--- config.mk ---
export PLATFORM = ihp-sg13g2
export DESIGN_NAME = sipo_deserializer
export DESIGN_NICKNAME = d
export VERILOG_FILES = /design/src/rtl/sipo_deserializer.sv
export SDC_FILE = /design/constraint.sdc
export NUM_CORES = 1
export LEC_CHECK = 0
export BUFFER_PORTS_ARGS = -buffer_cell sg13g2_buf_1
export CAP_MARGIN = 20
export CELL_PAD_IN_SITES_DETAIL_PLACEMENT = 0
export CELL_PAD_IN_SITES_GLOBAL_PLACEMENT = 2
export CORE_AREA = 18 18 81 84
export DETAILED_ROUTE_END_ITERATION = 7
export DIE_AREA = 0 0 99 102
export HOLD_SLACK_MARGIN = 0.15
export PLACE_DENSITY_LB_ADDON = 0.1
export SYNTH_ARGS = -nofsm -noshare
export SYNTH_HDL_FRONTEND = slang
export SYNTH_SLANG_ARGS = --single-unit
export TNS_END_PERCENT = 10
--- constraint.sdc ---
create_clock -name clk -period 2 [get_ports clk]
set_input_delay 0.4 -clock clk [delete_from_list [all_inputs] [get_ports clk]]
set_output_delay 0.4 -clock clk [all_outputs]
set_load 0.01 [all_outputs]
--- src/rtl/sipo_deserializer.sv ---
// Serial-in parallel-out front end with a shift stage and an output holding stage.
// Words leave on a valid/ready port; a completed word can wait in the shift stage.
module sipo_deserializer #(
  parameter int WIDTH     = 4,
  parameter bit MSB_FIRST = 1'b1,
  localparam int CW       = $clog2(WIDTH + 1)
) (
  input  logic             clk,
  input  logic             rst,
  input  logic             sin,
  input  logic             sin_valid,
  output logic             sin_ready,
  input  logic             sync,
  output logic [WIDTH-1:0] pout,
  output logic             pout_valid,
  input  logic             pout_ready,
  output logic [CW-1:0]    bit_cnt
);

  localparam logic [CW-1:0] FULL = CW'(WIDTH);
  localparam logic [CW-1:0] LAST = CW'(WIDTH - 1);

  logic [WIDTH-1:0] shreg;
  logic [WIDTH-1:0] shreg_n;
  logic [WIDTH-1:0] pout_n;
  logic             pout_valid_n;
  logic [CW-1:0]    bit_cnt_n;

  logic [WIDTH-1:0] base;
  logic [CW-1:0]    cbase;
  logic [WIDTH-1:0] shifted;
  logic             acc;
  logic             slot_free;

  assign sin_ready = (bit_cnt != FULL);
  assign acc       = sin_valid && sin_ready;
  assign slot_free = !pout_valid || pout_ready;

  always_comb begin
    shreg_n      = shreg;
    pout_n       = pout;
    pout_valid_n = pout_valid;
    bit_cnt_n    = bit_cnt;
    // sync restarts alignment from an empty shift stage
    base    = sync ? '0 : shreg;
    cbase   = sync ? '0 : bit_cnt;
    shifted = MSB_FIRST ? {base[WIDTH-2:0], sin}
                        : {sin, base[WIDTH-1:1]};

    if (pout_valid && pout_ready)
      pout_valid_n = 1'b0;

    if (bit_cnt == FULL) begin
      if (slot_free) begin
        pout_n       = shreg;
        pout_valid_n = 1'b1;
        bit_cnt_n    = '0;
      end
    end else begin
      if (sync) begin
        shreg_n   = '0;
        bit_cnt_n = '0;
      end
      if (acc) begin
        shreg_n = shifted;
        if (cbase == LAST) begin
          if (slot_free) begin
            pout_n       = shifted;
            pout_valid_n = 1'b1;
            bit_cnt_n    = '0;
          end else begin
            bit_cnt_n = FULL;
          end
        end else begin
          bit_cnt_n = cbase + 1'b1;
        end
      end
    end
  end

  always_ff @(posedge clk) begin
    if (rst) begin
      shreg      <= '0;
      pout       <= '0;
      pout_valid <= 1'b0;
      bit_cnt    <= '0;
    end else begin
      shreg      <= shreg_n;
      pout       <= pout_n;
      pout_valid <= pout_valid_n;
      bit_cnt    <= bit_cnt_n;
    end
  end

endmodule

==> flow_summary.rst, run 1 <==
.. list-table::
   :header-rows: 1

   * - Metric
     - Value
   * - Worst hold slack
     - 0.315 ns
   * - Initial cell density of the core
     - 30.3%
   * - Sequential area share after synthesis
     - 48.4%
   * - Count of buffers inserted at the top-level ports
     - 14
   * - Fmax achieved
     - 787 MHz
   * - Area of the multi-input gates
     - 582 µm²
   * - DR vias/cell
     - 5.76
   * - Clk slew on worst S/H paths
     - 0.07 ns
   * - Layout fillers
     - 279
   * - Maximum capacitance violations
     - 0
   * - Classification of the worst setup path
     - register to primary output
   * - Metal3 routed wirelength
     - 1000 µm
   * - Cell taking the most area after synthesis
     - sg13g2_dfrbpq_1
   * - Detailed-route wire length per cell
     - 21.1 µm
   * - GPL Wtd Cong
     - 0.439
   * - Die Span Y
     - 102 µm
   * - Final critical-path setup slack
     - 0.729 ns
   * - Clock H-tree levels
     - 1
   * - Global-route wire length before repair
     - 3930 µm
   * - Final Routed Wirelength
     - 2210 µm
   * - Diode insertion count for antenna repair
     - 0
   * - Die footprint
     - 10100 µm²
   * - Antenna violations before repair
     - 0
   * - NumNets Final
     - 113
   * - Run status
     - completed
   * - Post-synthesis sequential element count
     - 12
   * - Place WS
     - 0.804 ns
   * - Total placed instance area
     - 1400 µm²
   * - Largest cells by area after synthesis
     - sg13g2_dfrbpq_1, sg13g2_nor3_1, sg13g2_a21oi_1
   * - Summed negative setup slack over all endpoints
     - 0 ns
   * - Wire length on Metal4
     - 69 µm
   * - Critical path peak fanout
     - 7
   * - Biggest cell delay along the critical path
     - 0.25 ns
   * - Fraction of synthesized cell area taken by the top area cell type
     - 48.4%
   * - Inserted Clock Buffers
     - 3
   * - Buffer and inverter count on the worst path
     - 2
   * - DIE WIDTH
     - 99 µm
   * - Final setup violation count
     - 0
   * - Post CTS Setup Buffer Count
     - 0
   * - Worst Path Required
     - 1.60 ns
   * - DR iter-0 viols
     - 46
   * - Most used standard cells in the synthesized netlist
     - sg13g2_dfrbpq_1, sg13g2_nor3_1, sg13g2_a21oi_1
   * - Placement Rows
     - 17
   * - Type of element capturing the critical path
     - primary output
   * - Number of distinct library cells after synthesis
     - 24
   * - GR Util All Layers
     - 3.58%
   * - Clock Latency Late Sink
     - 0.17 ns
   * - Core region area
     - 4010 µm²
   * - Least-Margin Pin Slew
     - 0.256 ns
   * - Number of gates given a new drive strength after cts
     - 0
   * - Gate power share
     - 5.7%
   * - Pleak
     - 162 nW
   * - I/O pin count
     - 15
   * - Clock tree from TritonCTS
     - done
   * - Gate Count Post-Synth
     - 77
   * - Leftover overflow at the end of global routing
     - 0
   * - Minimum period implied by the final worst setup slack
     - 1.27 ns
   * - Post-detailed-placement half-perimeter wirelength
     - 1790 µm
   * - Cell count after placement
     - 102
   * - Pre-antenna DRT Iters
     - 4
   * - Dominant cell by count in the synthesized netlist
     - sg13g2_dfrbpq_1
   * - Worst slew margin relative to its limit
     - 89.8%
   * - Number of max-slew violations in the final report
     - 0
   * - Register cell area after layout
     - 588 µm²
   * - Top_reg_cell synth
     - sg13g2_dfrbpq_1
   * - Vias
     - 605
   * - Post-layout instance area
     - 1420 µm²
   * - Clock root buffer
     - sg13g2_buf_2
   * - CP Cell Sequence
     - nand2b_1, nor2_2, inv_1, buf_1
   * - Power share of the sequential group
     - 75.7%
   * - Well-Tap Cells
     - 0
   * - DRC Markers
     - 0
   * - Post-cts hold buffer count
     - 0
   * - Routed length on Metal2
     - 1140 µm
   * - Worst clock skew
     - 0.00273 ns
   * - Final cell count without fillers
     - 105
   * - Unrepaired setup endpoints after global routing
     - false
   * - Post-route ant nets
     - 0
   * - Power dissipated by switching net loads
     - 0.0675 mW
   * - Number of max-fanout violations in the final report
     - 0
   * - Number of warnings reported in the yosys synthesis log
     - 1
   * - Area Overhead vs Synth
     - 17.2%
   * - Pwr Total
     - 0.433 mW
   * - Switching Share
     - 15.6%
   * - Share of the clock period used by the worst path
     - 63.5%
   * - Layout cell share with drive strength beyond 1
     - 6.67%
   * - Areal power density over the cells
     - 304 nW/µm²
   * - Final core utilization
     - 35.5%
   * - Number of global-route vias before repair
     - 630
   * - Cell-internal power
     - 0.365 mW
   * - Clk pwr share
     - 18.6%
   * - Slowest cell on the critical path
     - sg13g2_dfrbpq_1
   * - Number of buffers on the longest clock path
     - 2
   * - Maximum resistive drop on vdd
     - 1.19 mV
   * - Number of clock sinks
     - 12
   * - Worst hold path class
     - register to register
   * - Pin count of the biggest net entering global routing
     - 9
   * - Top cell family by delay on the critical path
     - simple AND/OR/NAND/NOR gates
   * - Nature of the critical path startpoint
     - register
   * - Data arrival at the endpoint of the critical path
     - 0.87 ns
   * - Hold Violations, Final
     - 0
   * - Synth Cell Area
     - 1220 µm²
   * - Average cell area after synthesis
     - 15.8 µm²
-- power groups by stage --
stage | Clock, mW | Combinational, mW | Sequential, mW
after floorplan | 0 | 0.0164 | 0.334
after global placement | 0 | 0.0247 | 0.335
after detailed placement | 0 | 0.0246 | 0.335
after CTS | 0.0872 | 0.0247 | 0.327
after global routing | 0.0983 | 0.0288 | 0.326
final | 0.0807 | 0.0246 | 0.328
-- metal layers --
metal / track usage [%] / up-vias / share of wire, %
Metal5: 0 / - / 0
Metal1: - / 332 / -
Metal3: 5.61 / 9 / 45
Metal4: 0 / 0 / 3.1
Metal2: 9.03 / 264 / 52
-- worst paths after layout --
check,startpoint,to,slack (ns),cells after the start
worst min-delay path,shreg[3],shreg[3],0.31,2
worst min register to register,shreg[3],shreg[3],0.31,2
worst max-delay path,bit_cnt[0],sin_ready,0.73,4
worst max register to register,bit_cnt[1],pout[0],0.98,4
-- worst min-delay path, cell delays in order, from the launching register on --
cell             delay, ns
sg13g2_dfrbpq_1       0.20
sg13g2_nand2_1        0.04
sg13g2_a21oi_1        0.05
-- cell usage in the layout, fill, tap and decap left out, types with 3 or more instances in the layout --
cell / n
sg13g2_tiehi: 12
sg13g2_nand2b_1: 6
sg13g2_a21oi_1: 10
sg13g2_inv_1: 3
sg13g2_buf_1: 16
sg13g2_nand2_1: 4
sg13g2_dfrbpq_1: 12
sg13g2_buf_2: 3
sg13g2_nor3_1: 11
sg13g2_nor2_1: 4
sg13g2_nand3b_1: 4
sg13g2_a221oi_1: 4
-- registers in the layout (all words and copies together) (netlist names) --
signal / cells
bit_cnt: 3
pout: 4
pout_valid: 1
shreg: 4
-- final cells by class --
type	count	area share, %
sequential	12	41.3
multi-input combinational	58	40.9
timing repair buffer	16	8.15
tie	12	6.11
clock buffer	3	1.91
inverter	4	1.66
-- kinds of logic (layout without fill, tap and decap cells) --
logic type	count (synthesis)	count (layout)	synth area share (%)
xor+xnor	1	1	1.19
flops	12	12	48.4
buf+inv	6	23	3.13
compound gates	17	17	14.6
mux	1	1	1.49
simple gates	39	39	30.6
other cells	1	12	0.597
(Power assumes the default switching activity.)
==> inputs of run 2 (changes only) <==
--- a/config.mk
+++ b/config.mk
@@ -9,9 +9,9 @@
 export CAP_MARGIN = 20
 export CELL_PAD_IN_SITES_DETAIL_PLACEMENT = 0
 export CELL_PAD_IN_SITES_GLOBAL_PLACEMENT = 2
-export CORE_AREA = 18 18 81 84
+export CORE_MARGIN = 18
+export CORE_UTILIZATION = 31
 export DETAILED_ROUTE_END_ITERATION = 7
-export DIE_AREA = 0 0 99 102
 export HOLD_SLACK_MARGIN = 0.15
 export PLACE_DENSITY_LB_ADDON = 0.1
 export SYNTH_ARGS = -nofsm -noshare
==> constraint.sdc (replaced) <==
create_clock -name clk -period 1.05 [get_ports clk]
set_input_delay 0.21 -clock clk [delete_from_list [all_inputs] [get_ports clk]]
set_output_delay 0.21 -clock clk [all_outputs]
set_load 0.01 [all_outputs]
==> run 2 against run 1 <==
  * Register-to-register slack lost 0.86 ns
  * Hold slack lost 0.083 ns
  * Via count grew 2.6%
  * First-iteration DRC count shrank 2.2%
  * Worst setup slack lost 0.62 ns
  * Non-clock buffer count grew 8
  * Combinational power grew 110%
  * Clock-buffer cell count is the same
  * Final cell count grew 7.6%
  * Sequential share of layout area shrank 2.1 points
  * Largest cell class unchanged
==> flow_summary.rst, run 2 (synthesized netlist as in run 1, its figures left out) <==
.. list-table::
   :header-rows: 1

   * - Metric
     - Value
   * - Most used cells in the layout excluding fill and tap cells
     - sg13g2_buf_1, sg13g2_tiehi, sg13g2_nor3_1
   * - DR iter-0 viols
     - 45 (-2.2%)
   * - Clock root buffer
     - sg13g2_buf_2
   * - Worst hold path class
     - input pin to register
   * - Clk slew on worst S/H paths
     - 0.08 ns (about the same)
   * - Number of clock sinks
     - 12 (unchanged)
   * - DR vias/cell
     - 5.50 (-4.6%)
   * - Vias
     - 621 (+2.6%)
   * - Clk pwr share
     - 18.8% (+0.2 points)
   * - Post-route ant nets
     - 0 (unchanged)
   * - Worst Path Required
     - 0.84 ns (-0.76 ns)
   * - Diode insertion count for antenna repair
     - 0 (unchanged)
   * - Biggest cell delay along the critical path
     - 0.24 ns (about the same)
   * - Type of element capturing the critical path
     - primary output
   * - CP Cell Sequence
     - nand2b_1, nor2_2, inv_1, buf_1
   * - Die footprint
     - 9730 µm² (-3.7%)
   * - Final cell count without fillers
     - 113 (+7.6%)
   * - Number of buffers on the longest clock path
     - 2 (unchanged)
   * - Post-detailed-placement half-perimeter wirelength
     - 1850 µm (+3.7%)
   * - Largest registers
     - pout (4), shreg (4), bit_cnt (3)
   * - Top cell family by delay on the critical path
     - flip-flops
   * - Total placed instance area
     - 1440 µm² (+2.7%)
   * - Antenna violations before repair
     - 0 (unchanged)
   * - NumNets Final
     - 121 (+7.1%)
   * - Power dissipated by switching net loads
     - 0.133 mW (+97%)
   * - GPL Wtd Cong
     - 0.439 (unchanged)
   * - Final setup violation count
     - 0 (unchanged)
   * - Initial cell density of the core
     - 32.5% (+2.1 points)
   * - Worst clock skew
     - 0.0108 ns (+0.00803 ns)
   * - Nature of the critical path startpoint
     - register
   * - Pwr Total
     - 0.833 mW (+92%)
   * - Hold Violations, Final
     - 0 (unchanged)
   * - Clock Latency Late Sink
     - 0.17 ns (about the same)
   * - Core region area
     - 3740 µm² (-6.6%)
   * - Number of global-route vias before repair
     - 650 (+3.2%)
   * - I/O pin count
     - 15 (unchanged)
   * - Maximum resistive drop on vdd
     - 3.12 mV (+160%)
   * - Clock tree from TritonCTS
     - done
   * - Well-Tap Cells
     - 0 (unchanged)
   * - Area Overhead vs Synth
     - 24.6%
   * - Global-route wire length before repair
     - 3850 µm (-2.0%)
   * - Pleak
     - 139 nW (-14%)
   * - Buffer and inverter count on the worst path
     - 2 (unchanged)
   * - Least-Margin Pin Slew
     - 0.240 ns (-0.0159 ns)
   * - Switching Share
     - 16.0% (+0.37 points)
   * - Leftover overflow at the end of global routing
     - 0 (unchanged)
   * - Gate power share
     - 6.3% (+0.6 points)
   * - Minimum period implied by the final worst setup slack
     - 0.943 ns
   * - Number of max-fanout violations in the final report
     - 0 (unchanged)
   * - Critical path peak fanout
     - 6 (-1)
   * - Data arrival at the endpoint of the critical path
     - 0.73 ns (-0.14 ns)
   * - GR Util All Layers
     - 3.73% (+0.15 points)
   * - Fmax achieved
     - 1060 MHz
   * - Run status
     - completed
   * - Classification of the worst setup path
     - register to primary output
   * - Number of max-slew violations in the final report
     - 0 (unchanged)
   * - Count of buffers inserted at the top-level ports
     - 14 (unchanged)
   * - Die Span Y
     - 98.6 µm (-3.3%)
   * - Post-layout instance area
     - 1520 µm² (+6.4%)
   * - Layout fillers
     - 261 (-6.5%)
   * - Power share of the sequential group
     - 74.9% (-0.8 points)
   * - Cell count after placement
     - 107 (+4.9%)
   * - Cell-internal power
     - 0.700 mW (+91%)
   * - Areal power density over the cells
     - 550 nW/µm² (+81%)
   * - Final core utilization
     - 40.5% (+4.9 points)
   * - Maximum capacitance violations
     - 0 (unchanged)
   * - Layout cell share with drive strength beyond 1
     - 13.3% (+6.6 points)
   * - Placement Rows
     - 16 (-1)
   * - Unrepaired setup endpoints after global routing
     - true
   * - Pre-antenna DRT Iters
     - 4 (unchanged)
   * - DIE WIDTH
     - 98.6 µm (-0.38%)
   * - Inserted Clock Buffers
     - 3 (unchanged)
   * - Commonest non-fill, non-tap cell in the layout
     - sg13g2_buf_1
   * - Final Routed Wirelength
     - 2320 µm (+5.0%)
   * - Share of the clock period used by the worst path
     - 89.9%
   * - Pin count of the biggest net entering global routing
     - 9 (unchanged)
   * - Slowest cell on the critical path
     - sg13g2_dfrbpq_2
   * - Worst slew margin relative to its limit
     - 90.4% (+0.63 points)
   * - Worst hold slack
     - 0.231 ns (-0.0834 ns)
   * - Clock H-tree levels
     - 1 (unchanged)
   * - Detailed-route wire length per cell
     - 20.6 µm (-2.4%)
   * - DRC Markers
     - 0 (unchanged)
[run 2: cell types whose count changed in the layout (fill, tap and decap cells not counted), sizes merged]
cell  delta
buf      +8
[run 2: what timing repair did]
item / in CTS / in global routing
pin swaps: 1 / 4
setup buffers: 1 / 2
resized for setup: 1 / 4
endpoints found under the setup margin: 2 / 6
hold buffers: 0 / 0
[run 2: per-layer routing]
layer   share of wire, %  vias to the layer above  wire length, µm  track usage (%)
Metal1                 -                      346                -                -
Metal2                55                      268             1290             10.3
Metal3                43                        7              992             5.28
Metal4               1.9                        0               44                0
Metal5                 0                        -                0                0
[run 2: power groups by stage]
stage | sequential (mW) | clock (mW) | combinational (mW)
after CTS | 0.621 | 0.171 | 0.0516
after detailed placement | 0.636 | 0 | 0.0514
after floorplan | 0.637 | 0 | 0.0313
after global routing | 0.621 | 0.195 | 0.0599
final | 0.623 | 0.157 | 0.0522
after global placement | 0.636 | 0 | 0.0519
[run 2: cell type report]
class | instances | area [µm²] | area share, %
inverters | 4 | 23.6 | 1.56
clock buffers | 3 | 27.2 | 1.80
repair buffers | 24 | 196 | 12.9
tie cells | 12 | 87.1 | 5.75
multi-input cells | 58 | 588 | 38.8
flip-flops and latches | 12 | 593 | 39.2
[run 2: stage by stage]
stage                     TNS (ns)  setup slack (ns)
final                            0             0.107
after global routing      -0.00543          -0.00543
after CTS                        0            0.0351
after global placement           0            0.0341
after floorplan                  0             0.138
after detailed placement         0            0.0406
[run 2: final timing paths]
| kind | slack, ns | depth (start not counted) | from | end |
|---|---|---|---|---|
| worst max register to register | 0.12 | 4 | bit_cnt[2] | pout[2] |
| worst max-delay path | 0.11 | 4 | bit_cnt[2] | sin_ready |
| worst min-delay path | 0.23 | 2 | rst | bit_cnt[2] |
| worst min register to register | 0.31 | 2 | shreg[3] | shreg[3] |
==> inputs of run 3 (changes only) <==
--- a/config.mk
+++ b/config.mk
@@ -14,6 +14,7 @@
 export DETAILED_ROUTE_END_ITERATION = 7
 export HOLD_SLACK_MARGIN = 0.15
 export PLACE_DENSITY_LB_ADDON = 0.1
+export SETUP_SLACK_MARGIN = 0.2
 export SYNTH_ARGS = -nofsm -noshare
 export SYNTH_HDL_FRONTEND = slang
 export SYNTH_SLANG_ARGS = --single-unit
==> run 3 against run 2 <==
  * Sequential power about the same
  * First-iteration DRC count is 6.7% higher
  * Sequential cell count is the same
  * Non-clock buffer count is 7 higher
  * Clock power rose by 13%
  * Global-route usage is 0.26 points higher
  * Via count up 8.2%
  * Clock skew down 0.0056 ns
  * Critical path type is now register to register
  * Core utilization up 1.6 points
==> flow_summary.rst, run 3 (synthesized netlist as in run 1, its figures left out) <==
.. list-table::
   :header-rows: 1

   * - Metric
     - Value
   * - Metal4 track demand over resource
     - 0% (unchanged)
   * - Wire length on Metal4
     - 54 µm (+23%)
   * - Place WS
     - 0.0515 ns (+0.0109 ns)
   * - Run status
     - completed
   * - Count of buffers inserted at the top-level ports
     - 14 (unchanged)
   * - Die Span Y
     - 98.6 µm (unchanged)
   * - R2r setup slk
     - 0.11 ns (about the same)
   * - Diode insertion count for antenna repair
     - 0 (unchanged)
   * - Vias
     - 672 (+8.2%)
   * - Largest registers
     - pout (4), shreg (4), bit_cnt (3)
   * - Top cell family by delay on the critical path
     - simple AND/OR/NAND/NOR gates
   * - Maximum resistive drop on vdd
     - 3.60 mV (+15%)
   * - Type of element capturing the critical path
     - register
   * - DR iter-0 viols
     - 48 (+6.7%)
   * - Worst clock skew
     - 0.00514 ns (-0.00563 ns)
   * - Pleak
     - 136 nW (-2.5%)
   * - Area of the multi-input gates
     - 601 µm² (+2.2%)
   * - Classification of the worst setup path
     - register to register
   * - Antenna violations before repair
     - 0 (unchanged)
   * - Buffer and inverter count on the worst path
     - 1 (-1)
   * - Unrepaired setup endpoints after global routing
     - true
   * - Final critical-path setup slack
     - 0.111 ns (+0.00457 ns)
   * - CP Cell Sequence
     - nor2b_1, nand4_1, buf_1, a221oi_1, nor3_1
   * - Area Overhead vs Synth
     - 29.4%
   * - Clock tree from TritonCTS
     - done
   * - Final Routed Wirelength
     - 2440 µm (+5.1%)
   * - Post-cts hold buffer count
     - 0 (unchanged)
   * - Post-layout instance area
     - 1570 µm² (+3.8%)
   * - Number of clock sinks
     - 12 (unchanged)
   * - Global-route wire length before repair
     - 4170 µm (+8.2%)
   * - Clock root buffer
     - sg13g2_buf_2
   * - Data arrival at the endpoint of the critical path
     - 1.00 ns (+0.27 ns)
   * - Number of max-fanout violations in the final report
     - 0 (unchanged)
   * - Areal power density over the cells
     - 544 nW/µm² (-1.0%)
   * - GR Util All Layers
     - 3.98% (+0.26 points)
   * - Final setup violation count
     - 0 (unchanged)
   * - Worst hold path class
     - input pin to register
   * - Metal2 track demand over resource
     - 10.2% (-0.052 points)
   * - Fmax achieved
     - 1070 MHz (+0.49%)
   * - Number of global-route vias before repair
     - 717 (+10%)
   * - Total placed instance area
     - 1420 µm² (-1.3%)
   * - DRC Markers
     - 0 (unchanged)
   * - Least-Margin Pin Slew
     - 0.242 ns (+0.00124 ns)
   * - Critical path depth in cells
     - 5 (+1)
   * - Worst Path Required
     - 1.11 ns (+0.27 ns)
   * - GPL Wtd Cong
     - 0.451 (+2.7%)
   * - Maximum capacitance violations
     - 0 (unchanged)
   * - Post-route ant nets
     - 0 (unchanged)
   * - Inserted Clock Buffers
     - 3 (unchanged)
   * - Nature of the critical path startpoint
     - register
   * - Layout cell share with drive strength beyond 1
     - 12.4% (-0.88 points)
   * - Clk slew on worst S/H paths
     - 0.08 ns (about the same)
   * - Well-Tap Cells
     - 0 (unchanged)
   * - Clock Latency Late Sink
     - 0.18 ns (about the same)
   * - Initial cell density of the core
     - 32.5% (unchanged)
   * - Post-detailed-placement half-perimeter wirelength
     - 1800 µm (-3.0%)
   * - Clock H-tree levels
     - 1 (unchanged)
   * - Cell count after placement
     - 104 (-2.8%)
   * - Share of the clock period used by the worst path
     - 89.4% (-0.43 points)
   * - Register cell area after layout
     - 593 µm² (unchanged)
   * - Pin count of the biggest net entering global routing
     - 9 (unchanged)
   * - DR vias/cell
     - 5.55 (+1.1%)
   * - Core region area
     - 3740 µm² (unchanged)
   * - Slowest cell on the critical path
     - sg13g2_dfrbpq_2
   * - Placement Rows
     - 16 (unchanged)
   * - I/O pin count
     - 15 (unchanged)
   * - Final cell count without fillers
     - 121 (+7.1%)
   * - Hold path depth
     - 3 (+1)
   * - Minimum period implied by the final worst setup slack
     - 0.939 ns (-0.00457 ns)
   * - Number of max-slew violations in the final report
     - 0 (unchanged)
   * - Routed length on Metal2
     - 1310 µm (+2.1%)
   * - Die footprint
     - 9730 µm² (unchanged)
   * - DIE WIDTH
     - 98.6 µm (unchanged)
   * - Hold Violations, Final
     - 0 (unchanged)
   * - NumNets Final
     - 128 (+5.8%)
   * - Pre-antenna DRT Iters
     - 4 (unchanged)
   * - Worst slew margin relative to its limit
     - 90.4% (about the same)
   * - Biggest cell delay along the critical path
     - 0.22 ns (-0.02 ns)
   * - GR Util Metal3
     - 6.20% (+0.92 points)
   * - Most used cells in the layout excluding fill and tap cells
     - sg13g2_buf_1, sg13g2_tiehi, sg13g2_nor3_1
   * - Summed negative setup slack over all endpoints
     - 0 ns (unchanged)
   * - Commonest non-fill, non-tap cell in the layout
     - sg13g2_buf_1
   * - Final core utilization
     - 42.0% (+1.6 points)
   * - Layout fillers
     - 258 (-1.1%)
   * - Cells on worst reg2reg path
     - 5 (+1)
   * - Detailed-route wire length per cell
     - 20.2 µm (-1.8%)
   * - Leftover overflow at the end of global routing
     - 0 (unchanged)
   * - Metal3 routed wirelength
     - 1070 µm (+8.3%)
   * - Number of buffers on the longest clock path
     - 2 (unchanged)
   * - Critical path peak fanout
     - 4 (-2)
   * - Most used routing layer in global routing
     - Metal2
[run 3: worst paths after layout]
path                                  from       end
worst max-delay path            bit_cnt[0]   pout[3]
worst min-delay path                   sin  shreg[0]
worst max register to register  bit_cnt[0]   pout[3]
worst min register to register    shreg[3]  shreg[3]
[run 3: repair_timing]
item                       in CTS  in global routing
setup endpoints to repair      11                 15
pin swaps                       4                  1
gates resized for setup         2                  2
setup buffers                  12                  1
cloned                          0                  0
[run 3: through the flow]
step	hold slack (ns)	total power, mW
after floorplan	0.269	0.669
after global routing	0.251	0.885
after global placement	0.295	0.688
after detailed placement	0.288	0.687
final	0.232	0.855
after CTS	0.225	0.861
[run 3: layer usage]
layer / up-vias / share of wire [%]
Metal5: - / 0
Metal4: 0 / 2.2
Metal3: 14 / 44
Metal2: 293 / 54
Metal1: 365 / -
[run 3: cell type report]
cell class                      instances  share of cell area (%)
Timing Repair Buffer                   31                    14.9
Inverter                                4                    1.50
Sequential cell                        12                    37.7
Multi-Input combinational cell         58                    38.2
Clock buffer                            4                    2.19
Tie cell                               12                    5.54
[run 3: report_power, final]
group / internal (mW) / switching, mW / total [mW]
logic: 0.0245 / 0.0319 / 0.0564
clock network: 0.0683 / 0.109 / 0.177
registers: 0.618 / 0.00345 / 0.622
[run 3: worst reg2reg max path, delay by kind of cell (launching register included)]
family / cells / stage delay (ns)
AO/OA/AOI/OAI: 1 / 0.13
AND/OR/NAND/NOR: 3 / 0.35
buffers and inverters: 1 / 0.12
flip-flops: 1 / 0.22
